`src/rtl/core_fetch.sv`:
```
// core_fetch: instruction fetch stage feeding decode.
// Generates sequential word addresses and keeps one request outstanding
// towards the MMU. Returned words are buffered together with their
// addresses in a small prefetch FIFO. A branch redirect flushes the FIFO
// and squashes any response still in flight.
module core_fetch #(
    parameter int          DEPTH    = 4,
    parameter logic [29:0] RESET_PC = 30'h0
) (
    input  logic        clk,
    input  logic        rst_n,
    input  logic        insn_ready,
    input  logic [31:0] insn_data_rd,
    output logic        insn_start,
    output logic [29:0] insn_addr,
    input  logic        branch,
    input  logic [29:0] branch_target,
    input  logic        stall,
    output logic        fetch_valid,
    output logic [31:0] fetch_insn,
    output logic [29:0] fetch_pc
);

    // Pointer width indexes DEPTH entries; count width holds 0..DEPTH.
    localparam int          PW      = (DEPTH > 1) ? $clog2(DEPTH) : 1;
    localparam int          CW      = $clog2(DEPTH + 1);
    localparam logic [CW-1:0] DEPTH_C = CW'(DEPTH);

    // IDLE: nothing in flight. WAIT: one live request. DRAIN: one squashed
    // request whose response must be swallowed.
    typedef enum logic [1:0] {
        ST_IDLE  = 2'd0,
        ST_WAIT  = 2'd1,
        ST_DRAIN = 2'd2
    } state_e;

    state_e          state_q,   state_d;
    logic [29:0]     next_pc_q, next_pc_d;
    logic            start_q,   start_d;
    logic [29:0]     addr_q,    addr_d;
    logic [CW-1:0]   count_q,   count_d;
    logic [PW-1:0]   rd_ptr_q,  rd_ptr_d;
    logic [PW-1:0]   wr_ptr_q,  wr_ptr_d;

    // Prefetch storage: instruction word and its word address per entry.
    logic [31:0]     data_mem [DEPTH];
    logic [29:0]     pc_mem   [DEPTH];
    logic [DEPTH-1:0] wr_en;

    logic            push;
    logic            pop;
    logic            slot_free;
    logic            room;
    logic            issue;
    logic [29:0]     issue_addr;
    logic [CW-1:0]   count_after;

    assign fetch_valid = (count_q != '0);
    // Head data is gated by valid so an empty FIFO always presents zeros.
    assign fetch_insn  = fetch_valid ? data_mem[rd_ptr_q] : 32'h0;
    assign fetch_pc    = fetch_valid ? pc_mem[rd_ptr_q]   : 30'h0;
    assign insn_start  = start_q;
    assign insn_addr   = addr_q;

    // Handshake and occupancy decode for this cycle.
    always_comb begin
        push        = 1'b0;
        pop         = 1'b0;
        slot_free   = 1'b0;
        count_after = count_q;
        // A response arriving together with a branch is dropped.
        push = (state_q == ST_WAIT) && insn_ready && !branch;
        pop  = fetch_valid && !stall && !branch;
        // The request slot is free either because nothing is in flight or
        // because the outstanding response is arriving this cycle.
        slot_free = (state_q == ST_IDLE) ||
                    (((state_q == ST_WAIT) || (state_q == ST_DRAIN)) && insn_ready);
        if (branch) begin
            count_after = '0;
        end else if (push && !pop) begin
            count_after = count_q + 1'b1;
        end else if (pop && !push) begin
            count_after = count_q - 1'b1;
        end
    end

    // A new request only goes out if its response is guaranteed a slot.
    assign room       = (count_after < DEPTH_C);
    assign issue      = slot_free && room;
    assign issue_addr = branch ? branch_target : next_pc_q;

    // Next-state and request generation; a branch takes priority.
    always_comb begin
        state_d   = state_q;
        next_pc_d = next_pc_q;
        start_d   = 1'b0;
        addr_d    = addr_q;
        count_d   = count_after;
        rd_ptr_d  = rd_ptr_q;
        wr_ptr_d  = wr_ptr_q;

        if (branch) begin
            rd_ptr_d  = '0;
            wr_ptr_d  = '0;
            next_pc_d = branch_target;
        end else begin
            if (pop) begin
                rd_ptr_d = rd_ptr_q + 1'b1;
            end
            if (push) begin
                wr_ptr_d = wr_ptr_q + 1'b1;
            end
        end

        if (issue) begin
            // Issuing in the same cycle a response lands keeps the port
            // busy back-to-back; a branch redirects this very request.
            start_d   = 1'b1;
            addr_d    = issue_addr;
            next_pc_d = issue_addr + 30'd1;
            state_d   = ST_WAIT;
        end else if (slot_free) begin
            state_d = ST_IDLE;
        end else if (branch && (state_q == ST_WAIT)) begin
            state_d = ST_DRAIN;
        end
    end

    // Control state with asynchronous reset; any request in flight is abandoned.
    always_ff @(posedge clk or negedge rst_n) begin
        if (!rst_n) begin
            state_q   <= ST_IDLE;
            next_pc_q <= RESET_PC;
            start_q   <= 1'b0;
            addr_q    <= 30'h0;
            count_q   <= '0;
            rd_ptr_q  <= '0;
            wr_ptr_q  <= '0;
        end else begin
            state_q   <= state_d;
            next_pc_q <= next_pc_d;
            start_q   <= start_d;
            addr_q    <= addr_d;
            count_q   <= count_d;
            rd_ptr_q  <= rd_ptr_d;
            wr_ptr_q  <= wr_ptr_d;
        end
    end

    // One-hot write enable per FIFO entry.
    generate
        for (genvar gi = 0; gi < DEPTH; gi++) begin : g_wr_en
            assign wr_en[gi] = push && (wr_ptr_q == PW'(gi));
        end
    endgenerate

    // FIFO storage needs no reset: contents are only visible when counted valid.
    always_ff @(posedge clk) begin
        for (int i = 0; i < DEPTH; i++) begin
            if (wr_en[i]) begin
                data_mem[i] <= insn_data_rd;
                pc_mem[i]   <= addr_q;
            end
        end
    end

endmodule

```
`config.mk`:
```
export PLATFORM = ihp-sg13g2
export DESIGN_NAME = core_fetch
export DESIGN_NICKNAME = d
export VERILOG_FILES = /design/src/rtl/core_fetch.sv
export SDC_FILE = /design/constraint.sdc
export NUM_CORES = 1
export LEC_CHECK = 0
export BUFFER_PORTS_ARGS = -buffer_cell sg13g2_buf_2
export CORE_AREA = 22 22 269 272
export DETAILED_ROUTE_END_ITERATION = 10
export DIE_AREA = 0 0 291 294
export PLACE_DENSITY = 0.72
export SETUP_SLACK_MARGIN = 0.3
export SLEW_MARGIN = 25
export SYNTH_ARGS = -nofsm -noshare
export SYNTH_HDL_FRONTEND = slang
export SYNTH_SLANG_ARGS = --single-unit
```
`constraint.sdc`:
```
create_clock -name clk -period 1.3 [get_ports clk]
set_input_delay 0 -clock clk [delete_from_list [all_inputs] [get_ports clk]]
set_output_delay 0 -clock clk [all_outputs]
set_load 0.1 [all_outputs]
```
# Word level (Yosys, flattened, before mapping)
# Memory sizes are Yosys's and may differ from the RTL's.
# Index checks and enable logic that the tools add are counted.
[totals] ff_bits=70 ram_bits=248 inputBits=67 out_inout_bits=94 word_cells=92 memories=2
[classes] addsub=5 n_lt_le_gt_ge=1 eq_ne=5 n_mux=41 n_reduce_logical=31
[mem_list] memory="data_mem" depth=4 width=32 read_ports=1 rd_clocked_by_memory_dff=0 wr=1 line="46" source="logic [31:0] data_mem [DEPTH];"
[mem_list] memory="pc_mem" depth=4 width=30 read_ports=1 rd_clocked_by_memory_dff=0 wr=1 line="47" source="logic [29:0] pc_mem [DEPTH];"
[ops] op="30-bit two-way mux" count=6
[ops] op="32-bit two-way mux" count=4
[ops] op="32-bit OR reduction" count=3
[ops] op="30-bit OR reduction" count=3
[ops] op="30-bit by 1-bit adder with 30-bit output, second input constant" count=1
[ops] op="2-bit two-way mux" count=13
[ops] op="1-bit two-way mux" count=15
[ops] op="1-bit logical AND" count=13
[ops] op="3-bit two-way mux" count=3
[ops] op="2-bit equality test, second input constant" count=3
[ops] op="3-bit nonzero test" count=2
[ops] op="2-bit by 1-bit adder with 2-bit output, second input constant" count=2
[ops] op="2-bit by 1-bit equality test with 1-bit output, second input constant" count=2
[ops] op="1-bit zero test" count=4
[ops] op="2-bit zero test" count=2
[ops] op="2-bit nonzero test" count=2
[ops] op="3-bit by 1-bit adder with 3-bit output, second input constant" count=1
[ops] op="3-bit < comparator, second input constant" count=1
[ops] op="3-bit by 1-bit subtractor with 3-bit output, second input constant" count=1
[ops] op="1-bit logical OR" count=2

# Depth between registers and ports, before layout
# Gate-level depths: netlist of run 1.
[depth] word_depth=11 depth_mapped=10 depth_no_buf=7

# Worst setup path before layout of run 1
# No wires, ideal clock.
[synth_path] path_kind="flip-flop to output port" from="register rd_ptr_q[0]" to="output fetch_insn[10]" arrival_time_ns=1.559 required_ns=1.300 path_slack_ns=-0.259 stages_incl_launch_ff=5 n_path_buf=2 cell_sequence="dfrbpq_1 -> buf_2 -> buf_1 -> mux4_1 -> nor2b_1"
[synth_between] elab_chain_cells=2
[synth_rtl] item="from (decl)" line="42" source="logic [PW-1:0] rd_ptr_q, rd_ptr_d;"
[synth_rtl] item="from (signal assigned)" line="145" source="rd_ptr_q <= rd_ptr_d;"
[synth_rtl] item="memory read 4 x 32 bit"
[synth_rtl] item="32-bit two-way mux" line="60" source="assign fetch_insn = fetch_valid ? data_mem[rd_ptr_q] : 32'h0;"
[synth_rtl] item="to (decl)" line="20" source="output logic [31:0] fetch_insn,"
# No other way between the ends.

# Worst setup path in the final report of run 1
[layout_path] from="register count_q[1]" to="register addr_q[18] (netlist: insn_addr[18])"
[layout_between] elab_chain_cells=9 word_cells_on_any_way=13 classes_between="2 x add/sub; 1 x order compare; 3 x mux; 7 x reduce/logical"
[layout_rtl] item="from (decl)" line="41" source="logic [CW-1:0] count_q, count_d;"
[layout_rtl] item="from (signal assigned)" line="144" source="count_q <= count_d;"
[layout_rtl] item="branches (longest 5 deep; another with 3-bit by 1-bit subtractor with 3-bit output)"
[layout_rtl] item="3-bit two-way mux (*)" line="80" source="end else if (push && !pop) begin"
[layout_rtl] item="3-bit two-way mux (*)" line="78" source="if (branch) begin"
[layout_rtl] item="3-bit < comparator (*)" line="88" source="assign room = (count_after < DEPTH_C);"
[layout_rtl] item="1-bit logical AND (*)" line="89" source="assign issue = slot_free && room;"
[layout_rtl] item="to (signal assigned)" line="143" source="addr_q <= addr_d;"
[layout_rtl] item="to (decl)" line="40" source="logic [29:0] addr_q, addr_d;"
# Mark *: on every way between the ends.
# A chain may end at the register's enable or synchronous reset.

==> flow_metrics.tcl, run 1 <==
set metrics [dict create \
    slew_headroom_pct 89.6 \
    synth_xor_area_share_pct 2.04 \
    dp_hpwl_um 39700 \
    io_pins 161 \
    drv_cap 0 \
    hp-class "primary input to flip-flop" \
    dr_total_vias 10188 \
    crit_required_ps 1490 \
    clk_path_buf_depth 3 \
    timing.hold.worst_path_depth 4 \
    syn_area_um2 27100 \
    path_clk_slew_ps 30 \
    finalSetupViolCount 201 \
    ys_ff_latch 318 \
    drtAntennaViolNets 0 \
    power.density_nw_per_um2 700 \
    timing.critical_path.arrival_ps 1530 \
    dr.first_iter.drc_count 339 \
    p_leak_nw 1730 \
    rows 65 \
    critPathLaunchType "flip-flop" \
    tightest_slew_ps 260 \
    final_nets 1848 \
    cts_buffers 49 \
    slew_viol_final 0 \
    cts-root-buf "buf_8" \
    violations "setup timing" \
    crit_fanout 5 \
    fin_hold_ws_ps 27.2 \
    taps 0 \
    numPortBuffers 160 \
    area_growth_syn_to_layout_pct 51.1 \
    final_cell_area_um2 40900 \
    synth_compound_area_share_pct 1.84 \
    via_per_inst 5.72 \
    diodes 0 \
    synth_warnings 1 \
    htree_num_levels 3 \
    final_cell_mix "dfrbpq_1, mux2_1, tiehi" \
    gp_congestion 0.539 \
    dp.cells 1585 \
    muxShareOfSynthArea_pct 28.2 \
    post_drt_wl_per_cell_um 31.3 \
    skew_ps 9.99 \
    min-delay-start "branch_target[3]" \
    fin_ws_ps -47.5 \
    start_util_pct 44.6 \
    grt_max_degree 9 \
    status "complete, but fails checks" \
    ir_drop_mv 16.0 \
    drive_gt1_share_pct 27.9 \
    grt_pass1_vias 11181 \
    max_clock_freq_mhz 742 \
    hold_viol_final 0 \
    fanout_violations 0 \
    die_x_um 291 \
    crit-reg2reg-capture "insn_addr[18]$_DFFE_PN0P_" \
    rsz0062_at_grt "true" \
    die_area_um2 85600 \
    drc 0 \
    path_class "flip-flop to flip-flop" \
    track_usage_pct 8.30 \
    grt_pass1_wl_um 82300 \
    synth_cells 1065 \
    synthSimpleGateAreaFrac_pct 7.26 \
    die_h_um 294 \
    ys_types 37 \
    avgSynthCellArea_um2 25.4 \
    postPlaceCellArea_um2 34400 \
    grt_antenna_before_repair 0 \
    post-route-period-util_pct 104 \
    routed_wl_um 55700 \
    core-area_um2 60600 \
    period_needed_ps 1350 \
    ff2ff_setup_slack_ps -50 \
    cts_tree "done" \
    ys_seq_area_share_pct 57.6 \
    clk_latency_ps 310 \
    instances_no_fill 1780 \
    firstDrtPassIters 4 \
    r2r_cells 11 \
    final_common_cell "dfrbpq_1" \
    endpoint_kind "flip-flop" \
    r2r_start "count_q[1]$_DFFE_PN0P_" \
    overflow 0 \
    p_total_w 0.0286 \
    synth_comb_area_leader "multiplexers" \
    clkSinkCount 318 \
    hold_path_end "next_pc_q[4]$_DFF_PN0_" \
    synth_ff_type "dfrbpq_1" \
]
final cells by class:
cell class,instances,area [um2]
clock inverters,1,7.26
fillers,2440,19700
flip-flops and latches,318,15600
tie cells,248,1800
repair buffers,493,10300
clock buffers,49,2030
inverters,11,78.0
multi-input cells,660,11100
worst max-delay path, stage by stage, from the launching register on:
cell,delay (ps)
dfrbpq_2,190
and3_2,150
mux2_1,170
a21oi_2,80
buf_8,100
inv_8,30
buf_2,70
buf_8,70
buf_8,70
buf_16,70
buf_2,80
mux2_1,120
timing repair:
item / 4_1_cts / 5_1_grt
hold endpoints to repair: 166 / 0
pin swaps: 36 / 26
setup endpoints to repair: 376 / 379
setup buffers: 52 / 33
resized for setup: 220 / 72
hold buffers: 60 / 0
sequential cells by signal (all words and copies together), names as in the netlist:
register / cells
wr_ptr_q: 2
count_q: 3
insn_addr: 30
data_mem: 128
pc_mem: 120
next_pc_q: 30
state_q: 2
insn_start: 1
rd_ptr_q: 2
how the worst max path moves through the flow:
stage                             from                        end  slack, ps  depth (start not counted)
2_1_floorplan  next_pc_q[14]$_DFF_PN0_    next_pc_q[23]$_DFF_PN0_         30                          7
3_3_place_gp                    branch    next_pc_q[24]$_DFF_PN0_       -100                          9
3_5_place_dp                    branch    next_pc_q[24]$_DFF_PN0_       -130                          9
4_1_cts         count_q[0]$_DFFE_PN0P_    next_pc_q[24]$_DFF_PN0_        -40                          8
5_1_grt        next_pc_q[15]$_DFF_PN0_    next_pc_q[24]$_DFF_PN0_       -140                          7
6_report        count_q[1]$_DFFE_PN0P_  insn_addr[18]$_DFFE_PN0P_        -50                         11
through the flow:
stage	utilization, %	setup TNS, ps	setup WS (ps)
floorplan	-	0	28.3
global placement	56.7	-166	-99.4
detailed placement	56.7	-2100	-134
CTS	66.2	-86.2	-36.7
global route	67.5	-19310	-137
finish	67.5	-3820	-47.5
cells by family (layout without fill, tap and decap cells):
logic type | count (synthesis) | count (layout)
multiplexers | 353 | 353
flip-flops | 318 | 318
AND/OR/NAND/NOR | 217 | 217
buffers and inverters | 86 | 554
AO/OA/AOI/OAI | 52 | 52
XOR/XNOR | 38 | 38
other | 1 | 248
cells in the mapped netlist (2+ instances only):
cell	number	area (um2)
a21o_1	4	50.8
a21oi_1	16	145
a22oi_1	4	43.4
and2_1	7	63.5
and3_1	6	76.2
buf_1	26	189
buf_2	39	354
buf_4	5	72.6
buf_8	4	94.3
dfrbpq_1	318	15600
inv_1	10	54.4
mux2_1	290	5260
mux4_1	62	2360
nand2_1	47	341
nand2b_1	9	81.6
nand3_1	17	154
nand3b_1	4	50.8
nand4_1	13	142
nor2_1	18	131
nor2b_1	71	644
nor3_1	8	72.6
nor3_2	2	32.7
nor4_1	6	65.3
o21ai_1	27	245
or2_1	4	36.3
xnor2_1	23	334
xor2_1	15	218
routing by layer:
layer	track usage [%]	vias to the layer above	wire length [um]	share of wire, %
Metal5	0	-	0	0
Metal4	0.112	0	826	1.5
Metal3	13.1	128	23900	43
Metal2	20.8	4709	31000	56
Metal1	-	5351	-	-
power by group:
| group | switching, W | internal (W) | total [W] |
|---|---|---|---|
| combinational | 0.00246 | 0.00226 | 0.00472 |
| sequential | 0.000916 | 0.0152 | 0.0161 |
| clock | 0.00278 | 0.00497 | 0.00775 |
Power figures use the tool's default switching activity.
==> inputs of run 2 (changes only) <==
--- a/config.mk
+++ b/config.mk
@@ -5,11 +5,12 @@
 export SDC_FILE = /design/constraint.sdc
 export NUM_CORES = 1
 export LEC_CHECK = 0
-export BUFFER_PORTS_ARGS = -buffer_cell sg13g2_buf_2
+export ABC_CLOCK_PERIOD_IN_PS = 1650
+export BUFFER_PORTS_ARGS = -buffer_cell sg13g2_buf_4
 export CORE_AREA = 22 22 269 272
 export DETAILED_ROUTE_END_ITERATION = 10
 export DIE_AREA = 0 0 291 294
-export PLACE_DENSITY = 0.72
+export PLACE_DENSITY = 0.7
 export SETUP_SLACK_MARGIN = 0.3
 export SLEW_MARGIN = 25
 export SYNTH_ARGS = -nofsm -noshare
==> constraint.sdc (replaced) <==
create_clock -name clk -period 1.65 [get_ports clk]
set_input_delay 0 -clock clk [delete_from_list [all_inputs] [get_ports clk]]
set_output_delay 0 -clock clk [all_outputs]
set_load 0.1 [all_outputs]
==> flow_metrics.tcl, run 2 (synthesis gave the netlist of run 1 again) <==
set metrics [dict create \
    status "complete, no violations" \
    max_flop_register "data_mem" \
    overflow 0 \
    grt_pass1_wl_um 78400 \
    taps 0 \
    rows 65 \
    top_usage_layer "Metal2" \
    drive_gt1_share_pct 24.4 \
    drv_cap 0 \
    clk_path_buf_depth 3 \
    max_clock_freq_mhz 728 \
    timing.hold.worst_path_depth 4 \
    r2r_cells 8 \
    ff2ff_setup_slack_ps 280 \
    crit_fanout 6 \
    diodes 0 \
    die_h_um 294 \
    numPortBuffers 160 \
    post-route-period-util_pct 83.2 \
    drtAntennaViolNets 0 \
    io_pins 161 \
    area_growth_syn_to_layout_pct 34.6 \
    track_usage_pct 7.88 \
    slew_headroom_pct 89.0 \
    use_metal2_pct 18.7 \
    critPathLaunchType "flip-flop" \
    post_drt_wl_per_cell_um 30.5 \
    crit_required_ps 1840 \
    critPathTopFamily "simple AND/OR/NAND/NOR gates" \
    grt.metal4_usage_pct 0 \
    fin_hold_ws_ps 39.9 \
    period_needed_ps 1370 \
    power.density_nw_per_um2 622 \
    grt_antenna_before_repair 0 \
    firstDrtPassIters 4 \
    dr_total_vias 9629 \
    die_area_um2 85600 \
    core-area_um2 60600 \
    tightest_slew_ps 277 \
    via_per_inst 5.66 \
    p_leak_nw 1830 \
    die_x_um 291 \
    slew_viol_final 0 \
    dp_hpwl_um 38600 \
    path_clk_slew_ps 30 \
    grt_max_degree 9 \
    fin_ws_ps 277 \
    largest_reg_flops 128 \
    endpoint_kind "flip-flop" \
    post-place-ws_ps 63.5 \
    cts-root-buf "buf_8" \
    fill_cells 2841 \
    cts_tree "done" \
    ff_latch_area_um2 15600 \
    clk_latency_ps 310 \
    slowest_delay_ps 190 \
    grt_pass1_vias 10727 \
    ir_drop_mv 7.21 \
    final_nets 1770 \
    hold_viol_final 0 \
    crit_buf_inv 2 \
    post-route-util_pct 60.1 \
    crit_cells 8 \
    tns_ps 0 \
    fanout_violations 0 \
    rsz0062_at_grt "true" \
    reg_top3 "data_mem: 128 flops, pc_mem: 120 flops" \
    metal3_usage_pct 13.4 \
    cp_slowest_cell "dfrbpq_2" \
    dr.first_iter.drc_count 373 \
    path_class "flip-flop to flip-flop" \
    multi_input_area_um2 11000 \
    htree_num_levels 3 \
    timing.critical_path.arrival_ps 1560 \
    hp-class "primary input to flip-flop" \
    gp_congestion 0.533 \
    skew_ps 10.1 \
    final_cell_mix "dfrbpq_1, mux2_1, tiehi" \
    routed_wl_um 51900 \
    cp_cell_sequence "or3_1 > a221oi_1 > a21oi_2 > buf_4 > nor3_2 > buf_2 > mux2_2 > or2_1" \
    drc 0 \
    finalSetupViolCount 0 \
    clkSinkCount 318 \
    start_util_pct 44.6 \
    cts_buffers 49 \
    final_common_cell "dfrbpq_1" \
]
==> run 2: cell type report <==
type	instances	area share (%)
clock inverters	1	0.0199
flip-flops and latches	318	42.8
multi-input cells	660	30.3
tie cells	248	4.94
repair buffers	415	16.2
clock buffers	49	5.56
inverters	11	0.184
==> run 2: what timing repair did <==
action,in CTS,in global routing
hold buffers,62,0
hold endpoints to repair,172,0
setup endpoints to repair,343,320
pin swaps,17,32
resized for setup,100,76
setup buffers,42,18
==> run 2: worst paths after layout <==
| kind | end | from |
|---|---|---|
| worst max-delay path | next_pc_q[23]$_DFF_PN0_ | count_q[0]$_DFFE_PN0P_ |
| worst min-delay path | next_pc_q[24]$_DFF_PN0_ | branch_target[24] |
| worst max register to register | next_pc_q[23]$_DFF_PN0_ | count_q[0]$_DFFE_PN0P_ |
| worst min register to register | pc_mem[1][29]$_DFFE_PP_ | pc_mem[1][29]$_DFFE_PP_ |
| max in group asynchronous | insn_addr[7]$_DFFE_PN0P_ | rst_n |
| min in group asynchronous | insn_start$_DFF_PN0_ | rst_n |
==> run 2: worst reg2reg max path: stages, from the launching register on <==
cell,delay (ps)
dfrbpq_2,190
or3_1,170
a221oi_1,180
a21oi_2,70
buf_4,120
nor3_2,100
buf_2,130
mux2_2,190
or2_1,100
==> run 2: routing by layer <==
| metal | vias to the layer above | wire (um) |
|---|---|---|
| Metal5 | - | 0 |
| Metal4 | 0 | 417 |
| Metal3 | 76 | 23800 |
| Metal2 | 4363 | 27700 |
| Metal1 | 5190 | - |
==> run 2: metrics by stage <==
| step | area (um2) | std cells | power, W |
|---|---|---|---|
| CTS | 35800 | 1684 | 0.0228 |
| finish | 36400 | 1702 | 0.0227 |
| floorplan | 29100 | 1312 | 0.0154 |
| global placement | 31900 | 1530 | 0.0165 |
| detailed placement | 31900 | 1530 | 0.0166 |
| global route | 36400 | 1702 | 0.0233 |
==> run 2: power breakdown <==
part / internal (W) / switching, W / total (W)
Clock: 0.00391 / 0.00218 / 0.00609
Sequential: 0.0120 / 0.000744 / 0.0127
Combinational: 0.00193 / 0.00189 / 0.00382
Total: 0.0178 / 0.00481 / 0.0227
==> inputs of run 3 (changes only) <==
--- a/config.mk
+++ b/config.mk
@@ -5,7 +5,7 @@
 export SDC_FILE = /design/constraint.sdc
 export NUM_CORES = 1
 export LEC_CHECK = 0
-export ABC_CLOCK_PERIOD_IN_PS = 1650
+export ABC_CLOCK_PERIOD_IN_PS = 1300
 export BUFFER_PORTS_ARGS = -buffer_cell sg13g2_buf_4
 export CORE_AREA = 22 22 269 272
 export DETAILED_ROUTE_END_ITERATION = 10
==> constraint.sdc (replaced) <==
create_clock -name clk -period 1.3 [get_ports clk]
set_input_delay 0 -clock clk [delete_from_list [all_inputs] [get_ports clk]]
set_output_delay 0 -clock clk [all_outputs]
set_load 0.1 [all_outputs]
==> flow_metrics.tcl, run 3 (synthesis gave the netlist of run 1 again) <==
set metrics [dict create \
    status "complete, but fails checks" \
    violations "setup timing" \
    cp_common_cell "nand4_1" \
    clk_path_buf_depth 3 \
    grt_pass1_vias 11035 \
    p_total_w 0.0289 \
    overflow 0 \
    drive_gt1_share_pct 27.2 \
    power.density_nw_per_um2 726 \
    die_x_um 291 \
    area_growth_syn_to_layout_pct 47.0 \
    cts_tree "done" \
    firstDrtPassIters 5 \
    grt_max_degree 9 \
    crit_required_ps 1490 \
    tns_ps -650 \
    via_per_inst 5.71 \
    tightest_slew_ps 288 \
    final_cell_area_um2 39800 \
    ir_drop_mv 12.7 \
    cp_cell_sequence "nand2_1 > o21ai_1 > nand4_1 > buf_4 > buf_1 > nor4_2 > nand4_1 > xnor2_1" \
    rsz0062_at_grt "true" \
    p_switching_w 0.00619 \
    max_flop_register "data_mem" \
    postPlaceCellArea_um2 32900 \
    die_h_um 294 \
    drc 0 \
    path_clk_slew_ps 30 \
    dp_hpwl_um 39500 \
    clk_latency_ps 310 \
    hp-class "primary input to flip-flop" \
    largest_reg_flops 128 \
    hold_viol_final 0 \
    period_needed_ps 1370 \
    skew_ps 8.08 \
    die_area_um2 85600 \
    start_util_pct 44.6 \
    top_usage_layer "Metal2" \
    gp_congestion 0.531 \
    dr.first_iter.drc_count 463 \
    final_cell_mix "dfrbpq_1, mux2_1, tiehi" \
    grt_antenna_before_repair 0 \
    max_clock_freq_mhz 727 \
    final_nets 1832 \
    critPathTopFamily "simple AND/OR/NAND/NOR gates" \
    final_common_cell "dfrbpq_1" \
    post-route-period-util_pct 106 \
    use_metal2_pct 20.5 \
    cp_slowest_cell "dfrbpq_1" \
    reg_top3 "data_mem: 128 flops, pc_mem: 120 flops" \
    numPortBuffers 160 \
    clkSinkCount 318 \
    fin_ws_ps -75.0 \
    comb_power_share_pct 17.2 \
    finalSetupViolCount 18 \
    slew_viol_final 0 \
    taps 0 \
    endpoint_kind "flip-flop" \
    sw_frac_of_total_pct 21.4 \
    cts-root-buf "buf_8" \
    timing.critical_path.arrival_ps 1560 \
    grt.metal4_usage_pct 0 \
    diodes 0 \
    clock_power_share_pct 26.8 \
    p_leak_nw 1740 \
    internal-power_w 0.0227 \
    track_usage_pct 8.27 \
    drv_cap 0 \
    routed_wl_um 55200 \
    grt_pass1_wl_um 82300 \
    core-area_um2 60600 \
    slowest_delay_ps 200 \
    critPathLaunchType "flip-flop" \
    dr_total_vias 10070 \
    post_drt_wl_per_cell_um 31.3 \
    seqPwrFrac_pct 56.0 \
    htree_num_levels 3 \
    path_class "flip-flop to flip-flop" \
    slew_headroom_pct 88.5 \
    cts_buffers 49 \
    drtAntennaViolNets 0 \
    metal3_usage_pct 13.3 \
    io_pins 161 \
    rows 65 \
    fanout_violations 0 \
    crit_buf_inv 2 \
    crit_fanout 4 \
]
## run 3: changes by cell type in the layout (fill, tap and decap cells not counted), moves of 3 or more
cell     delta
buf_2       -7
buf_16     +60
nand2_2     +8
buf_1      +12
buf_8      +63
nand2_1     -8
buf_4      -65
nor2_1      -3
nor2_2      +3
## run 3: repair_timing
item                       4_1_cts  5_1_grt
pin swaps                       36       32
hold buffers                    61        0
setup buffers                   38       30
resized for setup              240      100
setup endpoints to repair      375      378
hold endpoints to repair       170        0
## run 3: path summary, 6_finish.rpt
check,start,endpoint,slack [ps],cells past startpoint
setup / recovery,next_pc_q[1]$_DFF_PN0_,next_pc_q[29]$_DFF_PN0_,-70,8
max in group asynchronous,rst_n,next_pc_q[14]$_DFF_PN0_,530,4
setup reg to reg,next_pc_q[1]$_DFF_PN0_,next_pc_q[29]$_DFF_PN0_,-70,8
hold / removal,branch_target[8],next_pc_q[9]$_DFF_PN0_,30,5
min in group asynchronous,rst_n,insn_addr[27]$_DFFE_PN0P_,260,2
hold reg to reg,pc_mem[2][19]$_DFFE_PP_,pc_mem[2][19]$_DFFE_PP_,310,1
## run 3: cell type report
cell class	count	area, um2
Sequential cell	318	15600
Tie cell	248	1800
Clock inverter	1	7.26
Timing Repair Buffer	477	9180
Inverter	11	90.7
Multi-Input combinational cell	660	11100
Clock buffer	49	2030
Fill cell	2564	20800
## run 3: per-layer routing
| layer | vias to the layer above | share of wire (%) | wire, um |
|---|---|---|---|
| Metal5 | - | 0 | 0 |
| Metal4 | 0 | 1.1 | 627 |
| Metal3 | 129 | 44 | 24200 |
| Metal2 | 4615 | 55 | 30400 |
| Metal1 | 5326 | - | - |
## run 3: metrics by stage
stage / util (%) / cells / setup WS, ps / hold slack [ps]
final: 65.6 / 1764 / -75.0 / 25.6
after floorplan: - / 1312 / 28.3 / 97.0
after global placement: 54.3 / 1585 / -77.1 / 191
after CTS: 63.7 / 1734 / -28.3 / 1.02
after detailed placement: 54.3 / 1585 / -76.6 / 195
after global routing: 65.6 / 1764 / -178 / 16.0
## run 3: worst reg2reg max path: stages (launching register included)
cell,delay [ps]
dfrbpq_1,200
nand2_1,100
o21ai_1,140
nand4_1,140
buf_4,130
buf_1,90
nor4_2,180
nand4_1,150
xnor2_1,120
## run 3: power groups by stage
stage / clock network (W) / registers [W] / logic [W]
2_1_floorplan: 0 / 0.0174 / 0.00216
3_3_place_gp: 0 / 0.0163 / 0.00473
3_5_place_dp: 0 / 0.0163 / 0.00477
4_1_cts: 0.00786 / 0.0162 / 0.00494
5_1_grt: 0.00816 / 0.0164 / 0.00520
6_report: 0.00775 / 0.0162 / 0.00496
